**config.mk**
```make
export PLATFORM = ihp-sg13g2
export DESIGN_NAME = as_imem_loader_flat
export DESIGN_NICKNAME = d
export VERILOG_FILES = /design/src/rtl/as_imem_loader_if.sv /design/src/rtl/as_imem_loader.sv /design/src/flat_wrapper.sv
export SDC_FILE = /design/constraint.sdc
export NUM_CORES = 1
export LEC_CHECK = 0
export BUFFER_PORTS_ARGS = -buffer_cell sg13g2_buf_2
export CAP_MARGIN = 40
export CORE_UTILIZATION = 43
export CTS_CLUSTER_DIAMETER = 30
export DETAILED_ROUTE_END_ITERATION = 7
export HOLD_SLACK_MARGIN = 0.06
export RECOVER_POWER = 100
export SLEW_MARGIN = 20
export SYNTH_ARGS = -nofsm -noshare
export SYNTH_HDL_FRONTEND = slang
export SYNTH_SLANG_ARGS = --single-unit
```
**constraint.sdc**
```tcl
create_clock -name clk_i -period 7.5 [get_ports clk_i]
set_input_delay 1.125 -clock clk_i [delete_from_list [all_inputs] [get_ports clk_i]]
set_output_delay 1.125 -clock clk_i [all_outputs]
set_load 0.1 [all_outputs]
```
**src/rtl/as_imem_loader_if.sv**
```systemverilog
// as_imem_loader_if: byte-stream input and instruction-memory write side of the boot loader
interface as_imem_loader_if #(
  parameter int IMEM_ADDR_W = 10,
  parameter int INSTR_W = 32
);
  logic load_i;
  logic [7:0] rx_data_i;
  logic rx_valid_i;
  logic [IMEM_ADDR_W-1:0] imem_addr_o;
  logic [INSTR_W-1:0] imem_data_o;
  logic imem_wr_o;
  logic cpu_rst_o;
  logic busy_o;
  logic done_o;
  logic err_o;
  modport master (
    output load_i, rx_data_i, rx_valid_i,
    input imem_addr_o, imem_data_o, imem_wr_o, cpu_rst_o, busy_o, done_o, err_o
  );
  modport slave (
    input load_i, rx_data_i, rx_valid_i,
    output imem_addr_o, imem_data_o, imem_wr_o, cpu_rst_o, busy_o, done_o, err_o
  );
endinterface

```
**src/rtl/as_imem_loader.sv**
```systemverilog
// as_imem_loader: loads a length-prefixed little-endian byte stream into instruction memory while holding the core in reset
module as_imem_loader #(
  parameter int IMEM_ADDR_W = 10,
  parameter int INSTR_W = 32,
  parameter int IMEM_DEPTH = 256,
  parameter int TIMEOUT = 100000
) (
  input logic clk_i,
  input logic rst_i,
  as_imem_loader_if.slave bus
);
  localparam int TW = $clog2(TIMEOUT + 1);
  typedef enum logic [2:0] {IDLE, CNT_LO, CNT_HI, DATA, DONE, ERR} state_t;
  state_t state, nxt;
  logic [15:0] cnt, wcnt, full;
  logic [1:0] bcnt;
  logic [23:0] word;
  logic [TW-1:0] tmo;
  logic loading, start, expire, last, take;
  assign loading = state inside {CNT_LO, CNT_HI, DATA};
  assign start = bus.load_i && !loading;
  assign expire = loading && !bus.rx_valid_i && tmo == TW'(TIMEOUT - 1);
  assign full = {bus.rx_data_i, cnt[7:0]};
  assign last = wcnt == cnt - 16'd1;
  // a byte arriving in the final strobe cycle is past the image and is dropped
  assign take = state == DATA && bus.rx_valid_i && !(bus.imem_wr_o && last);
  // next-state decision; status outputs are registered from it
  always_comb begin
    nxt = state;
    case (state)
      IDLE, DONE, ERR: nxt = bus.load_i ? CNT_LO : state;
      CNT_LO: nxt = expire ? ERR : bus.rx_valid_i ? CNT_HI : CNT_LO;
      CNT_HI: nxt = expire ? ERR : !bus.rx_valid_i ? CNT_HI : full == 16'd0 ? DONE :
                    full > 16'(IMEM_DEPTH) ? ERR : DATA;
      DATA: nxt = (bus.imem_wr_o && last) ? DONE : expire ? ERR : DATA;
      default: nxt = IDLE;
    endcase
  end
  // loader FSM, byte assembly and registered memory-write port
  always_ff @(posedge clk_i or posedge rst_i) begin
    if (rst_i) begin
      state <= IDLE;
      cnt <= '0;
      wcnt <= '0;
      bcnt <= '0;
      word <= '0;
      tmo <= '0;
      bus.imem_addr_o <= '0;
      bus.imem_data_o <= '0;
      bus.imem_wr_o <= 1'b0;
      bus.cpu_rst_o <= 1'b0;
      bus.busy_o <= 1'b0;
      bus.done_o <= 1'b0;
      bus.err_o <= 1'b0;
    end else begin
      state <= nxt;
      bus.busy_o <= nxt inside {CNT_LO, CNT_HI, DATA};
      bus.cpu_rst_o <= nxt inside {CNT_LO, CNT_HI, DATA, ERR};
      bus.done_o <= nxt == DONE;
      bus.err_o <= nxt == ERR;
      bus.imem_wr_o <= 1'b0;
      if (start) begin
        wcnt <= '0;
        bcnt <= '0;
        tmo <= '0;
        bus.imem_addr_o <= '0;
      end else if (loading) begin
        tmo <= bus.rx_valid_i ? '0 : tmo + 1'b1;
      end
      if (state == CNT_LO && bus.rx_valid_i) cnt[7:0] <= bus.rx_data_i;
      if (state == CNT_HI && bus.rx_valid_i) cnt[15:8] <= bus.rx_data_i;
      if (state == DATA && bus.imem_wr_o) begin
        bus.imem_addr_o <= bus.imem_addr_o + IMEM_ADDR_W'(4);
        wcnt <= wcnt + 16'd1;
      end
      if (take) begin
        bcnt <= bcnt + 2'd1;
        if (bcnt == 2'd3) begin
          bus.imem_data_o <= INSTR_W'({bus.rx_data_i, word});
          bus.imem_wr_o <= 1'b1;
        end else begin
          word[{bcnt, 3'b000} +: 8] <= bus.rx_data_i;
        end
      end
    end
  end
endmodule

```
**src/flat_wrapper.sv**
```systemverilog
// flat-port wrapper written by rule: the top's interface ports become plain ports
module as_imem_loader_flat 
#(
  parameter int IMEM_ADDR_W = 10,
  parameter int INSTR_W = 32,
  parameter int IMEM_DEPTH = 256,
  parameter int TIMEOUT = 100000
)
  (clk_i, rst_i, bus_load_i, bus_rx_data_i, bus_rx_valid_i, bus_imem_addr_o, bus_imem_data_o, bus_imem_wr_o, bus_cpu_rst_o, bus_busy_o, bus_done_o, bus_err_o);
  as_imem_loader_if #(.IMEM_ADDR_W(IMEM_ADDR_W), .INSTR_W(INSTR_W)) bus_i ();
  input logic clk_i;
  input logic rst_i;
  input wire logic [$bits(bus_i.load_i)-1:0] bus_load_i;
  input wire logic [$bits(bus_i.rx_data_i)-1:0] bus_rx_data_i;
  input wire logic [$bits(bus_i.rx_valid_i)-1:0] bus_rx_valid_i;
  output wire logic [$bits(bus_i.imem_addr_o)-1:0] bus_imem_addr_o;
  output wire logic [$bits(bus_i.imem_data_o)-1:0] bus_imem_data_o;
  output wire logic [$bits(bus_i.imem_wr_o)-1:0] bus_imem_wr_o;
  output wire logic [$bits(bus_i.cpu_rst_o)-1:0] bus_cpu_rst_o;
  output wire logic [$bits(bus_i.busy_o)-1:0] bus_busy_o;
  output wire logic [$bits(bus_i.done_o)-1:0] bus_done_o;
  output wire logic [$bits(bus_i.err_o)-1:0] bus_err_o;
  assign bus_i.load_i = bus_load_i;
  assign bus_i.rx_data_i = bus_rx_data_i;
  assign bus_i.rx_valid_i = bus_rx_valid_i;
  assign bus_imem_addr_o = bus_i.imem_addr_o;
  assign bus_imem_data_o = bus_i.imem_data_o;
  assign bus_imem_wr_o = bus_i.imem_wr_o;
  assign bus_cpu_rst_o = bus_i.cpu_rst_o;
  assign bus_busy_o = bus_i.busy_o;
  assign bus_done_o = bus_i.done_o;
  assign bus_err_o = bus_i.err_o;
  as_imem_loader #(.IMEM_ADDR_W(IMEM_ADDR_W), .INSTR_W(INSTR_W), .IMEM_DEPTH(IMEM_DEPTH), .TIMEOUT(TIMEOUT)) u_core (.clk_i(clk_i), .rst_i(rst_i), .bus(bus_i));
endmodule
```
==> summary.txt, run 1 <==
Outcome = finished with violations
Failing checks = max-fanout violations
Worst Reg2Reg Path Length in Cells = 11
Cell with the most instances after synthesis = dfrbpq_1
F_max = 342 MHz
Initial Utilization = 44.2%
Final period util = 39.0%
Crit path kind = register to register
FF-to-FF Start = u_core.cnt[0]$_DFFE_PP0P_
Required time worst endpoint = 7750 ps
Hold Path Sink = u_core.bus.imem_addr_o[5]$_DFFE_PP0P_
Clock Sink Count = 123
CTS tree = done
Count of final max-slew check failures = 0
WL per Instance = 28.7 µm
HP Class = register to register
Nets = 665
Delay-heaviest family, CP = simple AND/OR/NAND/NOR gates
Global-route wire length before repair = 30,200 µm
Gr usage total = 6.99%
Hold buffers post-CTS = 0
CP Launch Type = register
Yosys top cell by area = dfrbpq_1
Area Growth Syn to Fin = 15.4%
Vias post-DR = 4,190
Power density over the cells = 201 mW/mm²
Boundary pin count = 59
Largest net degree at the start of global routing = 17
I/O Buffers = 56
H-tree levels = 5
Commonest cells in the netlist = 123 x dfrbpq_1, 73 x mux2_1, 49 x o21ai_1
Residual DRC = 0
Mapped cell area = 0.0109 mm²
RD Place Congestion = 0.524
Placeable Area = 0.0246 mm²
Die Span Y = 194 µm
Die area = 0.0377 mm²
Leakage power = 0.844 µW
Top cells by area, synth = dfrbpq_1 55%, mux2_1 12%, o21ai_1 4.1%
Placed inst area = 0.0111 mm²
Grt total ovfl = 0
Iteration count of the initial detailed-routing pass = 4
Row cnt = 41
Sequential area share after synthesis = 55.3%
Placed Cells = 602
Synth cell types = 35
Worst VDD drop = 2.27 mV
Syn avg cell area = 19.9 µm²
Die Width = 194 µm
CP Capture Type = register
Fin Hold WS = 303 ps
Final core utilization = 51.1%
Relative slew slack = 67.2%
Root Buffer Master = buf_8
Maxcap violations = 0
Reg-to-reg critical path endpoint = u_core.bus.imem_data_o[16]$_DFFE_PP0P_
Synth Register Bits = 123
FF-to-FF setup slack = 4580 ps
Buffers & Inverters on Critical Path = 3
Arrival time at the worst endpoint = 3170 ps
Max incr delay on CP = 360 ps
Final setup violating endpoints = 0
Share of cells above drive strength 1 = 9.91%
CTS Buf Count = 49
Post-CTS Resized = 0
Synth Flop Type = dfrbpq_1
Footprint of the multi-input gates = 0.00420 mm²
Reg area = 0.00603 mm²
Clock Skew = 14.9 ps
Final std cells w/o fill = 656
Synth top area share = 55.3%
CP Depth = 11
Clk slew on worst S/H paths = 20 ps
Vias in the first global route = 4,541
Design area = 0.0126 mm²
Initial antenna violation count = 0
Hold_sp = u_core.bus.imem_addr_o[5]$_DFFE_PP0P_
Slowest stage cell, crit path = nor3_1
Fillers = 1,337
Slew @ Worst Pin = 822 ps
Diode count = 0
DRT iter0 DRCs = 276
Hold Vio Cnt, Final = 0
Post-CTS Repair Setup Buffers = 0
Total Wirelength = 18,800 µm
Avg Vias per Cell = 6.39
Setup TNS = 0 ps
DP HPWL = 13,700 µm
RSZ-0062 raised after global routing = false
Skew-Pair Late Insertion Delay = 370 ps
Critical-path maximum fanout = 8
Synth Warn # = 1
CTS max path bufs = 3
Hold path depth = 2
Max-fanout violation count = 1
Tmin final = 2920 ps
Synth Instances = 548
Critical Path Start = u_core.cnt[0]$_DFFE_PP0P_
DRT antenna net count = 0
Crit-path cells = nor4_1 -> buf_1 -> nand2_1 -> a21oi_1 -> nor4_1 -> nor4_1 -> o21ai_1 -> nor3_1 -> buf_1 -> buf_1 -> mux2_1
Tapcell Cnt = 0
-- metrics by stage --
stage	worst slack, ps	total power [µW]
3_5_place_dp	4760	1670
3_3_place_gp	4820	1650
5_1_grt	4310	2620
2_1_floorplan	4060	1570
4_1_cts	4880	2550
6_report	4580	2520
-- registers in the layout (all words and copies together), names as in the netlist --
name,flops
u_core.cnt,16
u_core.bus.done_o,1
u_core.bus.imem_wr_o,1
u_core.bus.busy_o,1
u_core.bcnt,2
u_core.state,3
u_core.bus.err_o,1
u_core.word,24
u_core.wcnt,16
u_core.bus.imem_addr_o,8
u_core.tmo,17
u_core.bus.imem_data_o,32
u_core.bus.cpu_rst_o,1
-- kinds of logic (layout without fill, tap and decap cells) --
| group | after synthesis | after routing | synth area share [%] |
|---|---|---|---|
| other | 1 | 2 | 0.0666 |
| multiplexers | 77 | 77 | 12.9 |
| XOR/XNOR | 27 | 27 | 3.60 |
| buffers and inverters | 59 | 166 | 5.83 |
| flip-flops | 123 | 123 | 55.3 |
| AND/OR/NAND/NOR | 180 | 180 | 15.1 |
| AO/OA/AOI/OAI | 81 | 81 | 7.16 |
-- layout make-up --
cell class	instances	area share, %
sequential	123	47.9
timing repair buffer	95	5.61
tie	2	0.115
inverter	17	0.736
clock buffer	49	12.0
clock inverter	5	0.216
multi-input combinational	365	33.4
-- worst min-delay path: stages, from the launching register on --
cell      delay (ps)
dfrbpq_1         180
nand2_1           40
o21ai_1           50
-- worst max path at each step --
stage	to
floorplan	u_core.bcnt[0]$_DFFE_PP0P_
global placement	u_core.bus.busy_o$_DFF_PP0_
detailed placement	u_core.bus.imem_data_o[11]$_DFFE_PP0P_
CTS	u_core.word[3]$_DFFE_PP0P_
global route	u_core.bus.imem_data_o[15]$_DFFE_PP0P_
finish	u_core.bus.imem_data_o[16]$_DFFE_PP0P_
-- report_power, final --
group | switching (µW) | internal, µW
logic | 282 | 170
clock network | 245 | 633
registers | 81.8 | 1110
total | 609 | 1910
-- cell usage in the layout (no fill, tap or decap), types with 14 or more instances in the layout --
master | synthesis | layout
a21oi_1 | 18 | 18
buf_1 | 26 | 86
buf_16 | 4 | 16
buf_8 | 1 | 33
dfrbpq_1 | 123 | 123
inv_1 | 17 | 22
mux2_1 | 73 | 73
nand2_1 | 33 | 34
nand3_1 | 20 | 20
nor2_1 | 37 | 37
nor3_1 | 15 | 16
o21ai_1 | 49 | 49
xnor2_1 | 14 | 14
-- per-layer routing --
metal	routed length [µm]	GRT usage (%)
Metal2	10100	17.3
Metal4	424	0.142
Metal3	8290	11.2
Metal5	5	0
No activity file was read; power rests on OpenSTA's default activity.
==> inputs of run 2 (changes only) <==
==> constraint.sdc (replaced) <==
create_clock -name clk_i -period 2.35 [get_ports clk_i]
set_input_delay 0.3525 -clock clk_i [delete_from_list [all_inputs] [get_ports clk_i]]
set_output_delay 0.3525 -clock clk_i [all_outputs]
set_load 0.1 [all_outputs]
==> summary.txt, run 2 (synthesis gave the netlist of run 1 again) <==
CP Capture Type = register (unchanged)
Setup TNS = 0 ps (unchanged)
Residual DRC = 0 (unchanged)
Tapcell Cnt = 0 (unchanged)
Root Buffer Master = buf_8 (unchanged)
Global-route wire length before repair = 29,600 µm (was 30,200 µm)
Max FFs per register = 32 (unchanged)
Fin Hold WS = 262 ps (was 303 ps)
Reg area = 0.00603 mm² (unchanged)
Final setup violating endpoints = 0 (unchanged)
Hold path depth = 2 (unchanged)
Total Wirelength = 18,700 µm (was 18,800 µm)
WL Metal3 = 8500 µm (was 8290 µm)
DRT antenna net count = 0 (unchanged)
Leakage power = 0.837 µW (was 0.844 µW)
Die Width = 194 µm (unchanged)
Required time worst endpoint = 2590 ps (was 7750 ps)
RSZ-0062 raised after global routing = false (unchanged)
Fillers = 1,350 (was 1,337)
Diode count = 0 (unchanged)
Maxcap violations = 0 (unchanged)
Clk slew on worst S/H paths = 30 ps (was 20 ps)
Boundary pin count = 59 (unchanged)
Grt total ovfl = 0 (unchanged)
Sequential share of power = 47.2% (was 47.3%)
Clock Skew = 5.63 ps (was 14.9 ps)
Die Span Y = 194 µm (unchanged)
Relative slew slack = 82.6% (was 67.2%)
Placeable Area = 0.0246 mm² (unchanged)
CTS tree = done (unchanged)
Int Power = 6120 µW (was 1910 µW)
Outcome = finished with violations (unchanged)
Final worst slack = 192 ps (was 4580 ps)
Largest net degree at the start of global routing = 17 (unchanged)
Count of final max-slew check failures = 0 (unchanged)
Clk pwr share = 34.9% (was 34.8%)
Commonest non-fill, non-tap cell in the layout = dfrbpq_1 (unchanged)
Biggest register = u_core.bus.imem_data_o (unchanged)
Footprint of the multi-input gates = 0.00422 mm² (was 0.00420 mm²)
Post-CTS Resized = 0 (unchanged)
Tmin final = 2160 ps (was 2920 ps)
Critical-path maximum fanout = 8 (unchanged)
Vias post-DR = 4,312 (was 4,190)
Hold Vio Cnt, Final = 0 (unchanged)
CTS Buf Count = 49 (unchanged)
Share of cells above drive strength 1 = 10.9% (was 9.91%)
Initial Utilization = 44.2% (unchanged)
Tot Pwr = 8080 µW (was 2520 µW)
H-tree levels = 5 (unchanged)
DP HPWL = 13,400 µm (was 13,700 µm)
Metal2 WL = 9780 µm (was 10,100 µm)
Gr usage total = 6.84% (was 6.99%)
Initial antenna violation count = 0 (unchanged)
Power density over the cells = 638 mW/mm² (was 201 mW/mm²)
CP Depth = 11 (unchanged)
Max incr delay on CP = 270 ps (was 360 ps)
I/O Buffers = 56 (unchanged)
Failing checks = max-fanout violations (unchanged)
Gate power share = 17.9% (about the same)
Die area = 0.0377 mm² (unchanged)
DP Worst Slack = 194 ps (was 4760 ps)
Clock Sink Count = 123 (unchanged)
Worst VDD drop = 14.2 mV (was 2.27 mV)
Final core utilization = 51.4% (was 51.1%)
Row cnt = 41 (unchanged)
Largest regs = u_core.bus.imem_data_o: 32 flops, u_core.word: 24 flops, u_core.tmo: 17 flops (unchanged)
RD Place Congestion = 0.518 (was 0.524)
Nets = 672 (was 665)
WL per Instance = 28.3 µm (was 28.7 µm)
Skew-Pair Late Insertion Delay = 370 ps (about the same)
Post-CTS Repair Setup Buffers = 0 (unchanged)
Hold buffers post-CTS = 0 (unchanged)
Switching power share of the total = 24.3% (was 24.1%)
Most frequent cells in the layout = 123 x dfrbpq_1, 89 x buf_1, 73 x mux2_1, 49 x o21ai_1, 37 x nor2_1 (was 123 x dfrbpq_1, 86 x buf_1, 73 x mux2_1, 49 x o21ai_1, 37 x nor2_1)
Avg Vias per Cell = 6.50 (was 6.39)
Vias in the first global route = 4,524 (was 4,541)
CP Launch Type = register (unchanged)
Crit-path cells = nor4_1 -> buf_1 -> nand2_2 -> a21oi_1 -> nor4_1 -> nor4_2 -> o21ai_1 -> buf_2 -> nor3_2 -> buf_1 -> mux2_2 (was nor4_1 -> buf_1 -> nand2_1 -> a21oi_1 -> nor4_1 -> nor4_1 -> o21ai_1 -> nor3_1 -> buf_1 -> buf_1 -> mux2_1)
Final period util = 91.8% (was 39.0%)
CTS max path bufs = 3 (unchanged)
F_max = 463 MHz (was 342 MHz)
Crit path kind = register to register (unchanged)
NetSw = 1960 µW (was 609 µW)
Metal4 WL = 451 µm (was 424 µm)
Worst Reg2Reg Path Length in Cells = 11 (unchanged)
Delay-heaviest family, CP = simple AND/OR/NAND/NOR gates (unchanged)
Buffers & Inverters on Critical Path = 3 (unchanged)
Arrival time at the worst endpoint = 2400 ps (was 3170 ps)
Slew @ Worst Pin = 437 ps (was 822 ps)
DRT iter0 DRCs = 234 (was 276)
HP Class = primary input to register (was register to register)
Slowest stage cell, crit path = buf_1 (was nor3_1)
Area Growth Syn to Fin = 16.2% (was 15.4%)
Max-fanout violation count = 1 (unchanged)
Iteration count of the initial detailed-routing pass = 4 (unchanged)
run 2: cell types whose count changed in the layout (fill, tap and decap cells not counted), sizes merged:
cell / before / now
buf: 144 / 151
run 2: per-layer routing:
| metal | up-vias | part of all wire (%) | global-route usage, % |
|---|---|---|---|
| Metal5 | - | 0 | 0 |
| Metal1 | 2207 | - | - |
| Metal2 | 2005 | 52 | 16.7 |
| Metal3 | 100 | 45 | 11.2 |
| Metal4 | 0 | 2.4 | 0.0828 |
run 2: final timing paths:
check	start	endpoint	slack (ps)
max	u_core.cnt[0]$_DFFE_PP0P_	u_core.bus.imem_data_o[25]$_DFFE_PP0P_	190
min	bus_rx_data_i[3]	u_core.cnt[11]$_DFFE_PP0P_	260
max reg2reg	u_core.cnt[0]$_DFFE_PP0P_	u_core.bus.imem_data_o[25]$_DFFE_PP0P_	190
min reg2reg	u_core.bus.imem_addr_o[5]$_DFFE_PP0P_	u_core.bus.imem_addr_o[5]$_DFFE_PP0P_	290
max in group asynchronous	rst_i	u_core.word[3]$_DFFE_PP0P_	1290
min in group asynchronous	rst_i	u_core.cnt[13]$_DFFE_PP0P_	440
run 2: worst register-to-register path: cells and delay by family (launching register included):
kind	cells	stage delay (ps)
buffers and inverters	3	580
AO/OA/AOI/OAI	2	230
flip-flops	1	210
AND/OR/NAND/NOR	5	790
multiplexers	1	230
run 2: per-stage QoR:
step	cells	instance area, µm²
6_report	663	12700
2_1_floorplan	549	10900
5_1_grt	663	12700
3_3_place_gp	608	11200
4_1_cts	662	12700
3_5_place_dp	608	11200
run 2: final cells by class:
cell class | count | area share [%]
repair buffers | 102 | 6.08
multi-input cells | 365 | 33.4
flip-flops and latches | 123 | 47.6
clock inverters | 5 | 0.215
inverters | 17 | 0.731
clock buffers | 49 | 11.9
tie cells | 2 | 0.115
run 2: power by group through the flow:
stage / Sequential [µW] / Combinational, µW / Clock [µW]
global placement: 3810 / 1440 / 0
global route: 3860 / 1560 / 2950
finish: 3810 / 1450 / 2820
detailed placement: 3820 / 1470 / 0
floorplan: 4170 / 843 / 0
CTS: 3810 / 1480 / 2840
==> inputs of run 3 (changes only) <==
--- a/config.mk
+++ b/config.mk
@@ -11,7 +11,6 @@
 export CTS_CLUSTER_DIAMETER = 30
 export DETAILED_ROUTE_END_ITERATION = 7
 export HOLD_SLACK_MARGIN = 0.06
-export RECOVER_POWER = 100
 export SLEW_MARGIN = 20
 export SYNTH_ARGS = -nofsm -noshare
 export SYNTH_HDL_FRONTEND = slang
==> summary.txt, run 3 (synthesis gave the netlist of run 1 again) <==
Buffers & Inverters on Critical Path = 4 (was 3)
CTS Buf Count = 49 (unchanged)
DP HPWL = 13,400 µm (unchanged)
Commonest non-fill, non-tap cell in the layout = dfrbpq_1 (unchanged)
Clk slew on worst S/H paths = 30 ps (about the same)
Post-CTS Resized = 0 (unchanged)
Largest regs = u_core.bus.imem_data_o: 32 flops, u_core.word: 24 flops, u_core.tmo: 17 flops (unchanged)
Fin Hold WS = 263 ps (was 262 ps)
Hold buffers post-CTS = 0 (unchanged)
Diode count = 0 (unchanged)
H-tree levels = 5 (unchanged)
Relative slew slack = 87.4% (was 82.6%)
DRT antenna net count = 0 (unchanged)
Die area = 0.0377 mm² (unchanged)
Root Buffer Master = buf_8 (unchanged)
Clock Sink Count = 123 (unchanged)
CTS max path bufs = 3 (unchanged)
Biggest register = u_core.bus.imem_data_o (unchanged)
Outcome = finished with violations (unchanged)
Hold Path Sink = u_core.cnt[11]$_DFFE_PP0P_ (unchanged)
Largest net degree at the start of global routing = 17 (unchanged)
Delay-heaviest family, CP = simple AND/OR/NAND/NOR gates (unchanged)
Final setup violating endpoints = 0 (unchanged)
RSZ-0062 raised after global routing = false (unchanged)
Clock Skew = 5.64 ps (was 5.63 ps)
Die Width = 194 µm (unchanged)
Residual DRC = 0 (unchanged)
Vias in the first global route = 4,524 (unchanged)
Vias post-DR = 4,308 (was 4,312)
Initial antenna violation count = 0 (unchanged)
Final period util = 91.4% (was 91.8%)
FF-to-FF setup slack = 200 ps (was 190 ps)
CP Launch Type = register (unchanged)
Slowest stage cell, crit path = dfrbpq_1 (was buf_1)
I/O Buffers = 56 (unchanged)
Max-fanout violation count = 1 (unchanged)
Most frequent cells in the layout = 123 x dfrbpq_1, 73 x mux2_1, 57 x buf_2, 49 x o21ai_1, 44 x buf_1 (was 123 x dfrbpq_1, 89 x buf_1, 73 x mux2_1, 49 x o21ai_1, 37 x nor2_1)
Tapcell Cnt = 0 (unchanged)
Skew-Pair Late Insertion Delay = 370 ps (about the same)
Post-CTS Repair Setup Buffers = 0 (unchanged)
FF-to-FF Start = u_core.cnt[0]$_DFFE_PP0P_ (unchanged)
Grt total ovfl = 0 (unchanged)
Placed inst area = 0.0112 mm² (unchanged)
Slew @ Worst Pin = 316 ps (was 437 ps)
Maxcap violations = 0 (unchanged)
Hold path depth = 2 (unchanged)
Boundary pin count = 59 (unchanged)
Iteration count of the initial detailed-routing pass = 4 (unchanged)
DRT iter0 DRCs = 274 (was 234)
Tmin final = 2150 ps (was 2160 ps)
Reg-to-reg critical path endpoint = u_core.bus.imem_data_o[18]$_DFFE_PP0P_ (was u_core.bus.imem_data_o[25]$_DFFE_PP0P_)
Nets = 672 (unchanged)
HP Class = primary input to register (unchanged)
Crit-path cells = nor4_1 -> buf_1 -> nand2_2 -> a21oi_1 -> nor4_1 -> nor4_2 -> o21ai_1 -> buf_2 -> nor3_2 -> buf_4 -> buf_1 -> mux2_1 (was nor4_1 -> buf_1 -> nand2_2 -> a21oi_1 -> nor4_1 -> nor4_2 -> o21ai_1 -> buf_2 -> nor3_2 -> buf_1 -> mux2_2)
Critical-path maximum fanout = 8 (unchanged)
CTS tree = done (unchanged)
Area Growth Syn to Fin = 17.0% (was 16.2%)
Placeable Area = 0.0246 mm² (unchanged)
Avg Vias per Cell = 6.50 (about the same)
Gr usage total = 6.84% (unchanged)
Power density over the cells = 636 mW/mm² (was 638 mW/mm²)
Global-route wire length before repair = 29,600 µm (unchanged)
Share of cells above drive strength 1 = 17.8% (was 10.9%)
Worst VDD drop = 14.2 mV (about the same)
Crit path kind = register to register (unchanged)
Max incr delay on CP = 210 ps (was 270 ps)
Required time worst endpoint = 2590 ps (about the same)
Count of final max-slew check failures = 0 (unchanged)
Leakage power = 0.839 µW (was 0.837 µW)
Arrival time at the worst endpoint = 2390 ps (was 2400 ps)
Max FFs per register = 32 (unchanged)
Design area = 0.0127 mm² (about the same)
Die Span Y = 194 µm (unchanged)
Total Wirelength = 18,700 µm (about the same)
CP Capture Type = register (unchanged)
Initial Utilization = 44.2% (unchanged)
Setup TNS = 0 ps (unchanged)
Failing checks = max-fanout violations (unchanged)
RD Place Congestion = 0.518 (unchanged)
F_max = 466 MHz (was 463 MHz)
Worst Reg2Reg Path Length in Cells = 12 (was 11)
WL per Instance = 28.2 µm (was 28.3 µm)
Hold_sp = bus_rx_data_i[3] (unchanged)
Hold Vio Cnt, Final = 0 (unchanged)
Row cnt = 41 (unchanged)
## run 3: cell types whose count changed in the layout (fill, tap and decap cells not counted)
cell   change
buf_1     -45
buf_2     +45
inv_1      -1
inv_2      +1
## run 3: layout make-up
type,instances,area (µm²)
fillers,1318,11900
flip-flops and latches,123,6030
multi-input cells,365,4220
clock buffers,49,1500
repair buffers,102,851
inverters,17,94.3
clock inverters,5,27.2
tie cells,2,14.5
## run 3: report_power, final
group / switching, µW / total (µW) / internal [µW]
Combinational: 900 / 1480 / 576
Sequential: 259 / 3810 / 3550
Clock: 800 / 2820 / 2020
Total: 1960 / 8110 / 6150
## run 3: metrics by stage
stage	utilization [%]	cells	total power, µW	setup WS, ps
2_1_floorplan	-	549	5010	645
3_3_place_gp	45.5	608	5250	277
3_5_place_dp	45.5	608	5300	194
4_1_cts	51.7	662	8130	167
5_1_grt	51.7	663	8390	11.8
6_report	51.7	663	8110	203
## run 3: worst max path at each step
stage                                          from                                     end  slack (ps)  depth (start not counted)
after detailed placement  u_core.cnt[0]$_DFFE_PP0P_  u_core.bus.imem_data_o[18]$_DFFE_PP0P_         190                         11
after global routing      u_core.cnt[0]$_DFFE_PP0P_  u_core.bus.imem_data_o[18]$_DFFE_PP0P_          10                         12
after floorplan           u_core.cnt[4]$_DFFE_PP0P_  u_core.bus.imem_data_o[10]$_DFFE_PP0P_         650                         12
final                     u_core.cnt[0]$_DFFE_PP0P_  u_core.bus.imem_data_o[18]$_DFFE_PP0P_         200                         12
after global placement    u_core.cnt[0]$_DFFE_PP0P_  u_core.bus.imem_data_o[27]$_DFFE_PP0P_         280                         10
after CTS                 u_core.cnt[0]$_DFFE_PP0P_  u_core.bus.imem_data_o[18]$_DFFE_PP0P_         170                         11
## run 3: routing by layer
layer	GRT usage (%)	vias to the layer above	wire (µm)
Metal2	16.7	2008	9800
Metal5	0	-	2
Metal3	11.2	93	8480
Metal4	0.0828	2	440
Metal1	-	2205	-
